<file path="src/rtl/apb4_regfile_if.sv">
// APB4 bus bundle between a master (bridge/decoder or testbench) and the
// register-file slave.
//   PADDR/PWRITE/PWDATA/PSTRB/PSELx/PENABLE : master -> slave
//   PRDATA/PREADY/PSLVERR                   : slave  -> master
interface apb4_regfile_if #(
    parameter int DATA_WIDTH = 32,
    parameter int ADDR_WIDTH = 12
);
    logic [ADDR_WIDTH-1:0]   PADDR;
    logic                    PWRITE;
    logic [DATA_WIDTH-1:0]   PWDATA;
    logic [DATA_WIDTH/8-1:0] PSTRB;
    logic                    PSELx;
    logic                    PENABLE;
    logic [DATA_WIDTH-1:0]   PRDATA;
    logic                    PREADY;
    logic                    PSLVERR;

    modport master (
        output PADDR, PWRITE, PWDATA, PSTRB, PSELx, PENABLE,
        input  PRDATA, PREADY, PSLVERR
    );

    modport slave (
        input  PADDR, PWRITE, PWDATA, PSTRB, PSELx, PENABLE,
        output PRDATA, PREADY, PSLVERR
    );
endinterface

</file>
<file path="src/rtl/apb4_regfile_slave.sv">
// Parametrised APB4 register-file slave with byte-lane writes, programmable
// wait states and read-only registers sourced from hardware status inputs.
//   i_clk, i_reset_n : clock, synchronous active-low reset
//   apb              : APB4 slave port (see apb4_regfile_if)
//   i_ro_data        : hardware values for read-only registers, slice i per register
//   o_regs           : current RW register contents, read-only slices read 0
//
// state  | meaning
// IDLE   | no transfer; waiting for a setup phase (PSELx=1, PENABLE=0)
// ACCESS | access phase; counting wait states, then executing the transfer
// DONE   | PREADY/PSLVERR presented for exactly one cycle
module apb4_regfile_slave #(
    parameter int                DATA_WIDTH  = 32,
    parameter int                ADDR_WIDTH  = 12,
    parameter int                NUM_REGS    = 8,
    parameter int                WAIT_STATES = 0,
    parameter logic [NUM_REGS-1:0] RO_MASK   = '0
) (
    input  logic                           i_clk,
    input  logic                           i_reset_n,
    apb4_regfile_if.slave                  apb,
    input  logic [NUM_REGS*DATA_WIDTH-1:0] i_ro_data,
    output logic [NUM_REGS*DATA_WIDTH-1:0] o_regs
);
    localparam int NB   = DATA_WIDTH / 8;
    localparam int LSB  = $clog2(NB);
    localparam int IDXB = (NUM_REGS > 1) ? $clog2(NUM_REGS) : 1;

    typedef enum logic [1:0] {IDLE, ACCESS, DONE} state_t;

    state_t                state;
    logic [3:0]            cnt;
    logic [DATA_WIDTH-1:0] regs_q [NUM_REGS];
    logic [DATA_WIDTH-1:0] prdata_q;
    logic                  pready_q;
    logic                  pslverr_q;

    logic [ADDR_WIDTH:0]   index_full;
    logic [IDXB-1:0]       idx_sel;
    logic                  out_of_range;
    logic                  misaligned;
    logic                  is_ro;
    logic                  err;
    logic [DATA_WIDTH-1:0] rd_val;

    // Extra top bit keeps the range compare valid even when every address maps.
    assign index_full   = {1'b0, apb.PADDR} >> LSB;
    assign idx_sel      = index_full[IDXB-1:0];
    assign out_of_range = index_full >= (ADDR_WIDTH+1)'(NUM_REGS);

    generate
        if (LSB > 0) begin : g_align
            assign misaligned = |apb.PADDR[LSB-1:0];
        end else begin : g_no_align
            assign misaligned = 1'b0;
        end
    endgenerate

    // idx_sel may alias for out-of-range indices; err masks those cases.
    always_comb begin
        rd_val = '0;
        is_ro  = 1'b0;
        for (int i = 0; i < NUM_REGS; i++) begin
            if (idx_sel == IDXB'(i)) begin
                is_ro  = RO_MASK[i];
                rd_val = RO_MASK[i] ? i_ro_data[i*DATA_WIDTH +: DATA_WIDTH] : regs_q[i];
            end
        end
    end

    assign err = out_of_range | misaligned | (apb.PWRITE & is_ro);

    always_ff @(posedge i_clk) begin
        if (!i_reset_n) begin
            state     <= IDLE;
            cnt       <= '0;
            prdata_q  <= '0;
            pready_q  <= 1'b0;
            pslverr_q <= 1'b0;
            for (int i = 0; i < NUM_REGS; i++) begin
                regs_q[i] <= '0;
            end
        end else begin
            case (state)
                IDLE: begin
                    pready_q  <= 1'b0;
                    pslverr_q <= 1'b0;
                    // PENABLE without a preceding setup phase is ignored here.
                    if (apb.PSELx && !apb.PENABLE) begin
                        cnt   <= 4'(WAIT_STATES);
                        state <= ACCESS;
                    end
                end
                ACCESS: begin
                    if (!apb.PSELx) begin
                        state <= IDLE;
                    end else if (cnt != 4'd0) begin
                        cnt <= cnt - 4'd1;
                    end else begin
                        pready_q  <= 1'b1;
                        pslverr_q <= err;
                        state     <= DONE;
                        if (apb.PWRITE) begin
                            if (!err) begin
                                for (int i = 0; i < NUM_REGS; i++) begin
                                    for (int b = 0; b < NB; b++) begin
                                        if (idx_sel == IDXB'(i) && apb.PSTRB[b]) begin
                                            regs_q[i][8*b +: 8] <= apb.PWDATA[8*b +: 8];
                                        end
                                    end
                                end
                            end
                        end else begin
                            prdata_q <= err ? '0 : rd_val;
                        end
                    end
                end
                DONE: begin
                    pready_q  <= 1'b0;
                    pslverr_q <= 1'b0;
                    state     <= IDLE;
                end
                default: state <= IDLE;
            endcase
        end
    end

    assign apb.PRDATA  = prdata_q;
    assign apb.PREADY  = pready_q;
    assign apb.PSLVERR = pslverr_q;

    generate
        for (genvar i = 0; i < NUM_REGS; i++) begin : g_out
            assign o_regs[i*DATA_WIDTH +: DATA_WIDTH] = RO_MASK[i] ? '0 : regs_q[i];
        end
    endgenerate
endmodule
</file>
<file path="src/flat_wrapper.sv">
// flat-port wrapper written by rule: the top's interface ports become plain ports
module apb4_regfile_slave_flat 
#(
    parameter int                DATA_WIDTH  = 32,
    parameter int                ADDR_WIDTH  = 12,
    parameter int                NUM_REGS    = 8,
    parameter int                WAIT_STATES = 0,
    parameter logic [NUM_REGS-1:0] RO_MASK   = '0
)
  (i_clk, i_reset_n, i_ro_data, o_regs, apb_PADDR, apb_PWRITE, apb_PWDATA, apb_PSTRB, apb_PSELx, apb_PENABLE, apb_PRDATA, apb_PREADY, apb_PSLVERR);
  apb4_regfile_if #(.DATA_WIDTH(DATA_WIDTH), .ADDR_WIDTH(ADDR_WIDTH)) apb_i ();
  input  logic i_clk;
  input  logic i_reset_n;
  input  logic [NUM_REGS*DATA_WIDTH-1:0] i_ro_data;
  output logic [NUM_REGS*DATA_WIDTH-1:0] o_regs;
  input wire logic [$bits(apb_i.PADDR)-1:0] apb_PADDR;
  input wire logic [$bits(apb_i.PWRITE)-1:0] apb_PWRITE;
  input wire logic [$bits(apb_i.PWDATA)-1:0] apb_PWDATA;
  input wire logic [$bits(apb_i.PSTRB)-1:0] apb_PSTRB;
  input wire logic [$bits(apb_i.PSELx)-1:0] apb_PSELx;
  input wire logic [$bits(apb_i.PENABLE)-1:0] apb_PENABLE;
  output wire logic [$bits(apb_i.PRDATA)-1:0] apb_PRDATA;
  output wire logic [$bits(apb_i.PREADY)-1:0] apb_PREADY;
  output wire logic [$bits(apb_i.PSLVERR)-1:0] apb_PSLVERR;
  assign apb_i.PADDR = apb_PADDR;
  assign apb_i.PWRITE = apb_PWRITE;
  assign apb_i.PWDATA = apb_PWDATA;
  assign apb_i.PSTRB = apb_PSTRB;
  assign apb_i.PSELx = apb_PSELx;
  assign apb_i.PENABLE = apb_PENABLE;
  assign apb_PRDATA = apb_i.PRDATA;
  assign apb_PREADY = apb_i.PREADY;
  assign apb_PSLVERR = apb_i.PSLVERR;
  apb4_regfile_slave #(.DATA_WIDTH(DATA_WIDTH), .ADDR_WIDTH(ADDR_WIDTH), .NUM_REGS(NUM_REGS), .WAIT_STATES(WAIT_STATES), .RO_MASK(RO_MASK)) u_core (.i_clk(i_clk), .i_reset_n(i_reset_n), .apb(apb_i), .i_ro_data(i_ro_data), .o_regs(o_regs));
endmodule
</file>
<file path="config.mk">
export PLATFORM = asap7
export DESIGN_NAME = apb4_regfile_slave_flat
export DESIGN_NICKNAME = d
export VERILOG_FILES = /design/src/rtl/apb4_regfile_if.sv /design/src/rtl/apb4_regfile_slave.sv /design/src/flat_wrapper.sv
export SDC_FILE = /design/constraint.sdc
export NUM_CORES = 1
export LEC_CHECK = 0
export BUFFER_PORTS_ARGS = -buffer_cell BUFx2_ASAP7_75t_R
export CORE_MARGIN = 1
export CORE_UTILIZATION = 45
export CORNER = TC
export DETAILED_ROUTE_END_ITERATION = 10
export GPL_TIMING_DRIVEN = 0
export PLACE_DENSITY = 0.72
export SYNTH_ARGS = -nofsm -noshare
export SYNTH_HDL_FRONTEND = slang
export SYNTH_SLANG_ARGS = --single-unit
</file>
<file path="constraint.sdc">
# times in ps, capacitances in fF
create_clock -name i_clk -period 700 [get_ports i_clk]
set_clock_uncertainty 5 [all_clocks]
set_input_delay 175 -clock i_clk [delete_from_list [all_inputs] [get_ports i_clk]]
set_output_delay 175 -clock i_clk [all_outputs]
set_load 1 [all_outputs]
</file>
Word level (Yosys, flattened, before mapping)
Memories as Yosys holds them, arrays and structs flattened.
Index checks and enable logic that the tools add are counted.
{ "word_totals": {"reg_bits": 40, "latchBits": 0, "mem_bits_rw": 256, "rom_bits": 0, "in_bits": 309, "output_inout_bits": 290, "word_cells": 414, "memories": 1} }
{ "op_classes": {"addsub": 1, "mul": 0, "div": 0, "magnitude_cmp": 1, "eq_ne": 14, "n_shift": 0, "muxes": 312, "bitwise": 35, "reduce_logical": 45} }
{ "mem_list": {"columns": ["name", "depth", "word_bits", "read_ports", "rd_ports_with_merged_regs", "write_ports", "line_no", "text"], "rows": [
  ["u_core.regs_q", 8, 32, 8, 0, 8, "apb4_regfile_slave.sv:33", "logic [DATA_WIDTH-1:0] regs_q [NUM_REGS];"]
]} }
{ "op_table": {"columns": ["op", "n"], "rows": [
  ["32-bit two-way mux", 9],
  ["1-bit two-way mux", 261],
  ["8-bit two-way mux", 32],
  ["1-bit logical AND", 33],
  ["1-bit bitwise OR", 33],
  ["3-bit == test (second input constant)", 4],
  ["4-bit two-way mux", 3],
  ["10-bit by 4-bit greater-or-equal comparator with 1-bit output (second input constant)", 1],
  ["4-bit case mux with 2 select lines", 1],
  ["4-bit AND reduction", 2],
  ["3-bit by 2-bit == test with 1-bit output (second input constant)", 2],
  ["2-bit two-way mux", 3],
  ["2-bit by 1-bit != test with 1-bit output (second input constant)", 2],
  ["2-bit != test (second input constant)", 2],
  ["1-bit case mux with 2 select lines", 2],
  ["2-bit case mux with 2 select lines", 1],
  ["2-bit nonzero test", 2],
  ["4-bit nonzero test", 1],
  ["2-bit OR reduction", 2],
  ["4-bit by 1-bit subtractor with 4-bit output (second input constant)", 1],
  ["3-bit by 1-bit == test with 1-bit output (second input constant)", 1],
  ["3-bit zero test", 1],
  ["3-bit != test (second input constant)", 1],
  ["3-bit AND reduction", 1],
  ["6 further kinds", 7]
]} }

Logic depth before layout (Yosys ltp)
Gate-level depths: netlist of the first run.
{ "logic_depth": {"word_depth": 11, "ltp_mapped": 8, "mapped_depth_nobuf": 5} }

Worst setup path before layout of the first run
OpenSTA, ideal clock, no wires.
{ "synth_path": {"kind": "input-to-reg", "from": "input port apb_PADDR[11]", "to": "memory u_core.regs_q[7][29] (netlist: u_core.regs_q[1][125])", "setup_ps": 20.1, "arrival_time_ps": 424.6, "t_required_ps": 674.9, "slack_ps": 250.3, "cell_stages": 8, "n_path_buf": 3, "path_cell_list": "OR4x1 OR4x1 BUFx6f OR5x1 BUFx6f BUFx12f NAND2x1 OA211x2"} }
{ "synth_rtl": {"columns": ["element", "line_no", "text"], "rows": [
  ["from (decl)", "flat_wrapper.sv:16", "input wire logic [$bits(apb_i.PADDR)-1:0] apb_PADDR;"],
  ["to (decl)", "apb4_regfile_slave.sv:33", null]
]} }

==> impl_metrics.ini, run 1 <==
[yosys]
ys.warnings.count = 1
synthArstFlopShare_pct = 0
yosys.area.top_type = DFFHQNx1
synth_seq_cells = 296
synth_area_leaders = DFFHQNx1 (41%), OA211x2 (16%), NAND2x1 (13%), INVx1 (6.2%), BUFx2 (3.2%)
ys_types = 37
syn_inst = 1703
ys_seq_area_share_pct = 40.8
yosysMostFrequentCell = NAND2x1
synthTopCellsByCount = NAND2x1 (309), INVx1 (302), DFFHQNx1 (296)
syn-cell-area_sq_um = 212
synth_nets = 2012
syn_avg_cell_area_sq_um = 0.124
synth-main-ff-cell = DFFHQNx1
synth_top_area_share_pct = 40.8

[grt]
track_usage_pct = 16.0
grt_overflow_total = 0
first_global_vias = 15911
grt_max_degree = 24
grt_pass1_wl_mm = 10.7

[worst_setup_path]
cp-start-kind = primary input
cp_data_required_time_ps = 766
crit_path_start = apb_PADDR[11]
crit_fanout = 10
worstReg2RegStart = u_core.cnt[0]$_SDFFE_PN0P_
cp.arrival_ps = 483
crit_type = primary input to register
end_kind = register

[sta]
rsz0062_at_grt = no
finalCritPeriodShare_pct = 59.6
period_minus_slack_ps = 417
hold_viol_final = 0
slew_headroom_pct = 60.0
finalSetupViolCount = 0
drv_slew = 0
tns_ps = 0
worst_pin_slew_ps = 128
worst_slack_ps = 283
max_freq_ghz = 2.40

[route]
wirelength_mm = 7.85
wl_per_cell_um = 3.51
ant_nets = 0
vias_per_cell = 8.29
dr.pass1.iters = 4
drc_errors = 0
drtIter0Drc = 432
vias = 18522

[clock_tree]
clkLatencyLatePin_ps = 90
clock_sinks = 296
cts_setup_buffers = 0
cts.clk_slew.worst_paths_ps = 18
cts_tree = built
numCtsBuffers = 18
postCtsResizedCells = 0
hold_buffers = 0
cts_root_buf = BUFx8
htree_levels = 1
cts_buffer_depth = 3

[power]
power.density_nw_per_um2 = 3880
leakagePower_nw = 266
peakVddDrop_v = 0.00228

[layout]
finish.instance_area_sq_um = 248
final_nets = 2371
area_delta_synth_final_pct = 17.4
drive_above_1_share_pct = 43.7
diodes = 0

[floorplan]
die-area_sq_um = 561
rows = 80
core_sq_um = 468
die_h_um = 23.7
fp.dieW_um = 23.7
io_pins = 599
initial_core_util_pct = 45.2

[min_path]
hp-start = u_core.apb.PRDATA[30]$_SDFFE_PN0P_
min_path_type = register to register

[status]
status = complete, no violations

[place]
pre_cts_ws_ps = 201
place_area_sq_um = 241
gp_congestion = 0.635
port_buffers = 339
hpwl_mm = 5.85

[flow_run]
max_cap_violations = 0
report_power, final:
part           switching (mW)  internal, mW  leakage (nW)
logic                  0.0485        0.0205           191
registers            0.000402         0.501          64.7
clock network           0.188         0.204          11.0
total                   0.237         0.726           266
final cells by class:
cell class                      instances  area (sq um)
Timing Repair Buffer                  339          24.7
Inverter                              302          13.2
Clock inverter                          5         0.700
Clock buffer                           27          6.77
Tap cell                              160          4.67
Fill cell                            2519           219
Sequential cell                       296          86.3
Multi-Input combinational cell        959          98.7
Buffer                                146          13.3
worst paths after layout:
| kind | cells after the start | slack [ps] | end |
|---|---|---|---|
| setup reg to reg | 6 | 332 | u_core.apb.PRDATA[10]$_SDFFE_PN0P_ |
| setup / recovery | 8 | 283 | u_core.regs_q[1][77]$_DFFE_PP_ |
| hold reg to reg | 1 | 48 | u_core.apb.PRDATA[30]$_SDFFE_PN0P_ |
| hold / removal | 1 | 48 | u_core.apb.PRDATA[30]$_SDFFE_PN0P_ |
logic make-up (layout without fill, tap and decap cells):
group	after synthesis	in the layout	synth area share, %
buffers and inverters	448	819	12.5
AOI/OAI and AO/OA	460	460	25.4
and+or+nand+nor	497	497	21.1
DFF	296	296	40.8
xor gates and xnor gates	2	2	0.152
cell usage in the layout (no fill, tap or decap), types with 10 or more instances in the layout:
cell,netlist,final
OAI21x1,15,15
BUFx3,36,36
OA211x2,295,295
DFFHQNx1,296,296
NOR2x1,48,48
OAI22x1,20,20
OR3x1,46,46
OR4x1,15,15
AO21x1,53,53
BUFx2,93,434
INVx1,302,302
OA21x2,33,33
NAND2x1,309,309
AND2x2,26,26
BUFx16f,0,16
AND4x1,10,10
AND3x1,14,14
OR5x1,16,16
per-layer routing:
metal	routed length, um	share of wire [%]	vias to the layer above	global-route usage, %
M7	0	0	-	0
M6	3	0.038	0	0
M5	253	3.2	6	2.95
M4	1420	18	267	7.76
M3	3410	43	2043	29.8
M2	2770	35	9806	38.3
M1	-	-	6400	-
state kept, by name (all words and copies together) (netlist names):
signal	count
u_core.state	2
u_core.apb.PSLVERR	1
u_core.apb.PREADY	1
u_core.cnt	4
u_core.regs_q	256
u_core.apb.PRDATA	32
worst max-delay path, cell delays in order:
cell and delay (ps):
BUFx2 18, OR4x1 53, OR5x1 77, OR3x1 38
BUFx2 36, BUFx3 37, NAND2x1 14, OA211x2 28
stage by stage:
| step | utilization [%] | std cells | total power [mW] | hold WS (ps) |
|---|---|---|---|---|
| 2_1_floorplan | - | 1703 | 0.559 | 45.5 |
| 3_3_place_gp | 51.5 | 2202 | 0.586 | 46.9 |
| 3_5_place_dp | 51.5 | 2202 | 0.587 | 47.8 |
| 4_1_cts | 53.1 | 2234 | 0.958 | 47.8 |
| 5_1_grt | 53.1 | 2234 | 0.973 | 49.8 |
| 6_report | 53.1 | 2234 | 0.963 | 48.0 |
Power figures use the tool's default switching activity.
==> inputs of run 2 (changes only) <==
Settings changed: ABC_AREA from default to 1, PLACE_DENSITY 0.72 to 0.73.
Clock period 700 ps to 370 ps, I/O delays scaled along.
==> run 2 against run 1 <==
Sequential power is 90% higher. Sequential share of layout area shrank 4.0 points. Total power rose by 95%. Cell count up 3.4%. Critical path depth decreased by 1. Final area grew 13%. Register-to-register slack lost 320 ps. Global-route usage shrank 1.5 points. Setup slack got worse by 270 ps. Count of clock-buffer cells in the layout fell by 4. Combinational power rose to 2.6 times the previous value. Clock power up 91%. Critical endpoint is now u_core.regs_q[1][16]$_SDFFCE_PN0P_. Largest cell class unchanged.
==> impl_metrics.ini, run 2 <==
[route]
dr.pass1.iters = 4
vias_per_cell = 7.96
drc_errors = 0
wirelength_mm = 7.96
vias = 18391
wl_per_cell_um = 3.45
drtIter0Drc = 304
ant_nets = 0

[power]
p_clk_share_pct = 39.8
p_comb_share_pct = 9.5
swShare_pct = 26.6
leakagePower_nw = 277
peakVddDrop_v = 0.00326
intPower_mw = 1.38
power_frac_seq_pct = 50.7
power.density_nw_per_um2 = 6690
switchingPower_mw = 0.499

[clock_tree]
clkLatencyLatePin_ps = 92
cts.clk_slew.worst_paths_ps = 18
postCtsResizedCells = 0
hold_buffers = 0
htree_levels = 1
cts_buffer_depth = 3
cts_setup_buffers = 0
cts_tree = built
numCtsBuffers = 18
clock_sinks = 296
cts_root_buf = BUFx8

[yosys]
synthTopCellsByCount = OAI21x1 (333), INVx1 (314), DFFHQNx1 (296)
ys.warnings.count = 1
synth-main-ff-cell = DFFHQNx1
synth-compound-area-share_pct = 22.6
synthArstFlopShare_pct = 0
ys_types = 30
yosysMostFrequentCell = OAI21x1
synth_area_leaders = DFFHQNx1 (35%), NAND3x1 (17%), OAI21x1 (16%), NAND2x1 (7.2%), INVx1 (5.6%)
synth-simple-area-share_pct = 30.0
synth_seq_cells = 296
ys_seq_area_share_pct = 35.2
synthXorXnorAreaFrac_pct = 0
syn-cell-area_sq_um = 245
syn_inst = 1794
synth_top_area_share_pct = 35.2
synth_nets = 2103
syn_avg_cell_area_sq_um = 0.137
yosys.area_share.adder_pct = 0
yosys.area.top_type = DFFHQNx1
synth_comb_area_leader = simple AND/OR/NAND/NOR gates

[place]
gp_congestion = 0.607
port_buffers = 306
hpwl_mm = 5.95
dp_cells = 2272

[sta]
worst_pin_slew_ps = 132
finalCritPeriodShare_pct = 97.6
hold_viol_final = 0
holdWs_ps = 34.2
max_freq_ghz = 2.77
rsz0062_at_grt = no
period_minus_slack_ps = 361
slew_headroom_pct = 58.7
drv_slew = 0
finalSetupViolCount = 0

[floorplan]
initial_core_util_pct = 45.4
core_sq_um = 540
die-area_sq_um = 642
fp.dieW_um = 25.3
io_pins = 599
die_h_um = 25.3
rows = 86

[worst_setup_path]
rrSetupSlack_ps = 9
cp-start-kind = register
worstReg2RegStart = u_core.cnt[0]$_SDFFE_PN0P_
cp_data_required_time_ps = 433
crit_type = register to register
crit_fanout = 9
crit_path_start = u_core.cnt[0]$_SDFFE_PN0P_
cp.arrival_ps = 424
end_kind = register

[layout]
top_register = u_core.regs_q
diodes = 0
layout.cells.non_filler = 2309
fillers = 2705
largest_register_ffs = 256
final_cell_mix = BUFx2 (380), OAI21x1 (333), INVx1 (314)
final_nets = 2435
multiInputGateArea_sq_um = 129
seqCellArea_sq_um = 86.3
drive_above_1_share_pct = 25.1
final_common_cell = BUFx2
area_delta_synth_final_pct = 14.4
utilization_pct = 51.9

[status]
status = complete, no violations

[grt]
first_global_vias = 16110
track_usage_pct = 14.5
grt_pass1_wl_mm = 11.0
grt_overflow_total = 0
grt_max_degree = 25

[min_path]
min_path_type = primary input to register
hp-start = apb_PWDATA[26]

[flow_run]
max_cap_violations = 0
run 2: worst paths after layout:
path	endpoint	cells after the start
worst max-delay path	u_core.regs_q[1][16]$_SDFFCE_PN0P_	7
worst min register to register	u_core.regs_q[1][51]$_SDFFCE_PN0P_	1
worst max register to register	u_core.regs_q[1][16]$_SDFFCE_PN0P_	7
worst min-delay path	u_core.regs_q[1][26]$_SDFFCE_PN0P_	3
run 2: metrics by stage:
stage | setup WS (ps) | setup TNS [ps] | cell area (sq um) | total power, mW
finish | 8.72 | 0 | 280 | 1.88
global route | 9.95 | 0 | 280 | 1.90
CTS | 18.0 | 0 | 280 | 1.88
detailed placement | -34.1 | -5307 | 272 | 1.16
global placement | -32.9 | -4532 | 272 | 1.16
floorplan | 45.4 | 0 | 245 | 1.12
run 2: routing by layer:
layer | global-route usage, % | wire (um) | up-vias
M7 | 0 | 0 | -
M6 | 0 | 4 | 0
M5 | 2.56 | 235 | 5
M4 | 5.91 | 1150 | 189
M3 | 27.5 | 3550 | 1469
M2 | 34.9 | 3020 | 10299
M1 | - | - | 6429
run 2: kinds of logic (layout without fill, tap and decap cells):
family / after synthesis / in the layout
AND/OR/NAND/NOR: 587 / 587
AO/OA/AOI/OAI: 460 / 460
buffers and inverters: 451 / 794
flip-flops: 296 / 296
run 2: worst max-delay path: stages, from the launching register on:
cell,delay (ps)
DFFHQNx1,67
NAND2x2,33
NOR3x2,28
AND2x2,27
BUFx2,37
NAND3x1,51
OAI21x1,57
OAI21x1,25
run 2: power groups by stage:
stage / Combinational, mW / Sequential (mW) / Clock, mW
final: 0.178 / 0.951 / 0.747
after global routing: 0.182 / 0.949 / 0.771
after CTS: 0.175 / 0.953 / 0.747
after detailed placement: 0.175 / 0.985 / 0
after global placement: 0.174 / 0.985 / 0
after floorplan: 0.138 / 0.984 / 0
run 2: final cells by class:
class,count,share of cell area (%)
Buffer,134,5.64
Clock buffer,23,2.35
Clock inverter,8,0.270
Inverter,317,4.98
Multi-Input combinational cell,1047,46.0
Sequential cell,296,30.8
Tap cell,172,1.79
Timing Repair Buffer,312,8.17
==> inputs of run 3 (changes only) <==
Settings changed: PLACE_DENSITY 0.73 to 0.7.
Clock period 370 ps to 397 ps, I/O delays scaled along.
==> run 3 against run 2 <==
Maximum frequency is essentially flat. Count of clock-buffer cells in the layout up 5. Flip-flop and latch count did not move. Final area fell by 0.11%. Sequential share of layout area about the same. Non-clock buffer count shrank 6. Utilization decreased by 0.059 points. Routed wire length shrank 2.1%. Register-to-register slack improved by 27 ps. Die area stayed put. Critical path depth unchanged. Total power decreased by 6.7%. Largest cell class unchanged. Largest power group unchanged.
==> impl_metrics.ini, run 3 (synthesis results as in run 2) <==
[sta]
period_minus_slack_ps = 361
slew_headroom_pct = 60.5
finalCritPeriodShare_pct = 91.0
worst_pin_slew_ps = 126
max_freq_ghz = 2.77
hold_viol_final = 0
drv_slew = 0
rsz0062_at_grt = no
finalSetupViolCount = 0

[floorplan]
core_sq_um = 540
die-area_sq_um = 642
initial_core_util_pct = 45.4
io_pins = 599
rows = 86
die_h_um = 25.3
fp.dieW_um = 25.3

[worst_setup_path]
crit_fanout = 10
r2r-end = u_core.regs_q[1][111]$_DFFE_PP_
crit_type = register to register
ff2ff_path_depth = 7
worstReg2RegStart = u_core.cnt[0]$_SDFFE_PN0P_
rrSetupSlack_ps = 36
cp_data_required_time_ps = 471
end_kind = register
cp.arrival_ps = 435
cp-start-kind = register

[route]
drc_errors = 0
vias_per_cell = 7.88
wirelength_mm = 7.80
wl_per_cell_um = 3.38
ant_nets = 0
drtIter0Drc = 246
vias = 18156
dr.pass1.iters = 4

[layout]
finish.instance_area_sq_um = 280
final_common_cell = BUFx2
top_register = u_core.regs_q
final_nets = 2429
final_cell_mix = BUFx2 (383), OAI21x1 (333), INVx1 (314)
drive_above_1_share_pct = 24.9
area_delta_synth_final_pct = 14.2
largest_register_ffs = 256
diodes = 0

[place]
place_area_sq_um = 272
port_buffers = 306
hpwl_mm = 5.94
gp_congestion = 0.603

[clock_tree]
cts.clk_slew.worst_paths_ps = 19
hold_buffers = 0
cts_root_buf = BUFx8
clock_sinks = 296
clkLatencyLatePin_ps = 89
postCtsResizedCells = 0
cts_tree = built
htree_levels = 1
cts_buffer_depth = 3
numCtsBuffers = 18
cts_setup_buffers = 0

[grt]
grt_overflow_total = 0
first_global_vias = 16020
grt_pass1_wl_mm = 10.7
grt_max_degree = 25
track_usage_pct = 14.2

[power]
leakagePower_nw = 275
power.density_nw_per_um2 = 6260
p_total_mw = 1.75
peakVddDrop_v = 0.00306

[min_path]
holdPathEnd = u_core.regs_q[0][123]$_SDFFCE_PN0P_
min_path_type = primary input to register
whs_path_depth = 3
hp-start = apb_PWDATA[27]

[status]
status = complete, no violations

[flow_run]
max_cap_violations = 0
run 3: cell count changes in the layout (fill, tap and decap cells not counted), moves of 2 or more:
cell / change
BUFx2: +3
INVx5: -2
BUFx3: -5
BUFx4f: +2
run 3: layout make-up:
class                           count  area (sq um)
Fill cell                        2846           260
Clock inverter                      4         0.569
Inverter                          317          14.0
Tap cell                          172          5.02
Timing Repair Buffer              306          22.3
Buffer                            134          15.8
Clock buffer                       28          7.03
Multi-Input combinational cell   1047           129
Sequential cell                   296          86.3
run 3: through the flow:
step	setup slack [ps]	util, %	hold WS (ps)	TNS (ps)	std cells
after floorplan	65.6	-	45.1	0	1794
after global routing	26.8	51.8	38.0	0	2304
final	35.7	51.8	40.8	0	2304
after global placement	-8.41	50.4	46.3	-600	2272
after CTS	43.4	51.8	37.7	0	2304
after detailed placement	-13.1	50.4	46.8	-1085	2272
run 3: worst max-delay path by stage:
| stage | startpoint | endpoint | slack (ps) | cells past startpoint |
|---|---|---|---|---|
| floorplan | apb_PADDR[8] | u_core.regs_q[1][100]$_DFFE_PP_ | 66 | 9 |
| global route | u_core.cnt[0]$_SDFFE_PN0P_ | u_core.regs_q[1][104]$_DFFE_PP_ | 27 | 7 |
| finish | u_core.cnt[0]$_SDFFE_PN0P_ | u_core.regs_q[1][111]$_DFFE_PP_ | 36 | 7 |
| global placement | apb_PADDR[3] | u_core.regs_q[1][40]$_SDFFCE_PN0P_ | -8 | 8 |
| CTS | u_core.cnt[0]$_SDFFE_PN0P_ | u_core.regs_q[1][19]$_SDFFCE_PN0P_ | 43 | 7 |
| detailed placement | apb_PADDR[3] | u_core.regs_q[1][42]$_SDFFCE_PN0P_ | -13 | 8 |
run 3: routing by layer:
layer / GRT usage (%) / part of all wire [%] / wire length [um]
M2: 34.5 / 38 / 3000
M4: 4.78 / 13 / 1030
M7: 0.174 / 0.12 / 9
M3: 26.7 / 44 / 3470
M5: 3.36 / 3.7 / 290
M6: 0 / 0.013 / 1
run 3: power by group:
part / leakage (nW) / switching [mW] / internal (mW)
sequential: 64.7 / 0.00148 / 0.884
combinational: 200 / 0.127 / 0.0367
clock: 11.2 / 0.329 / 0.372
total: 275 / 0.458 / 1.29
run 3: worst max-delay path, stage by stage, from the launching register on:
cell      delay [ps]
DFFHQNx1          67
NAND2x2           33
NOR3x2            28
NAND3x2           60
NOR3x2            61
BUFx12f           37
NAND3x1           24
OAI21x1           13
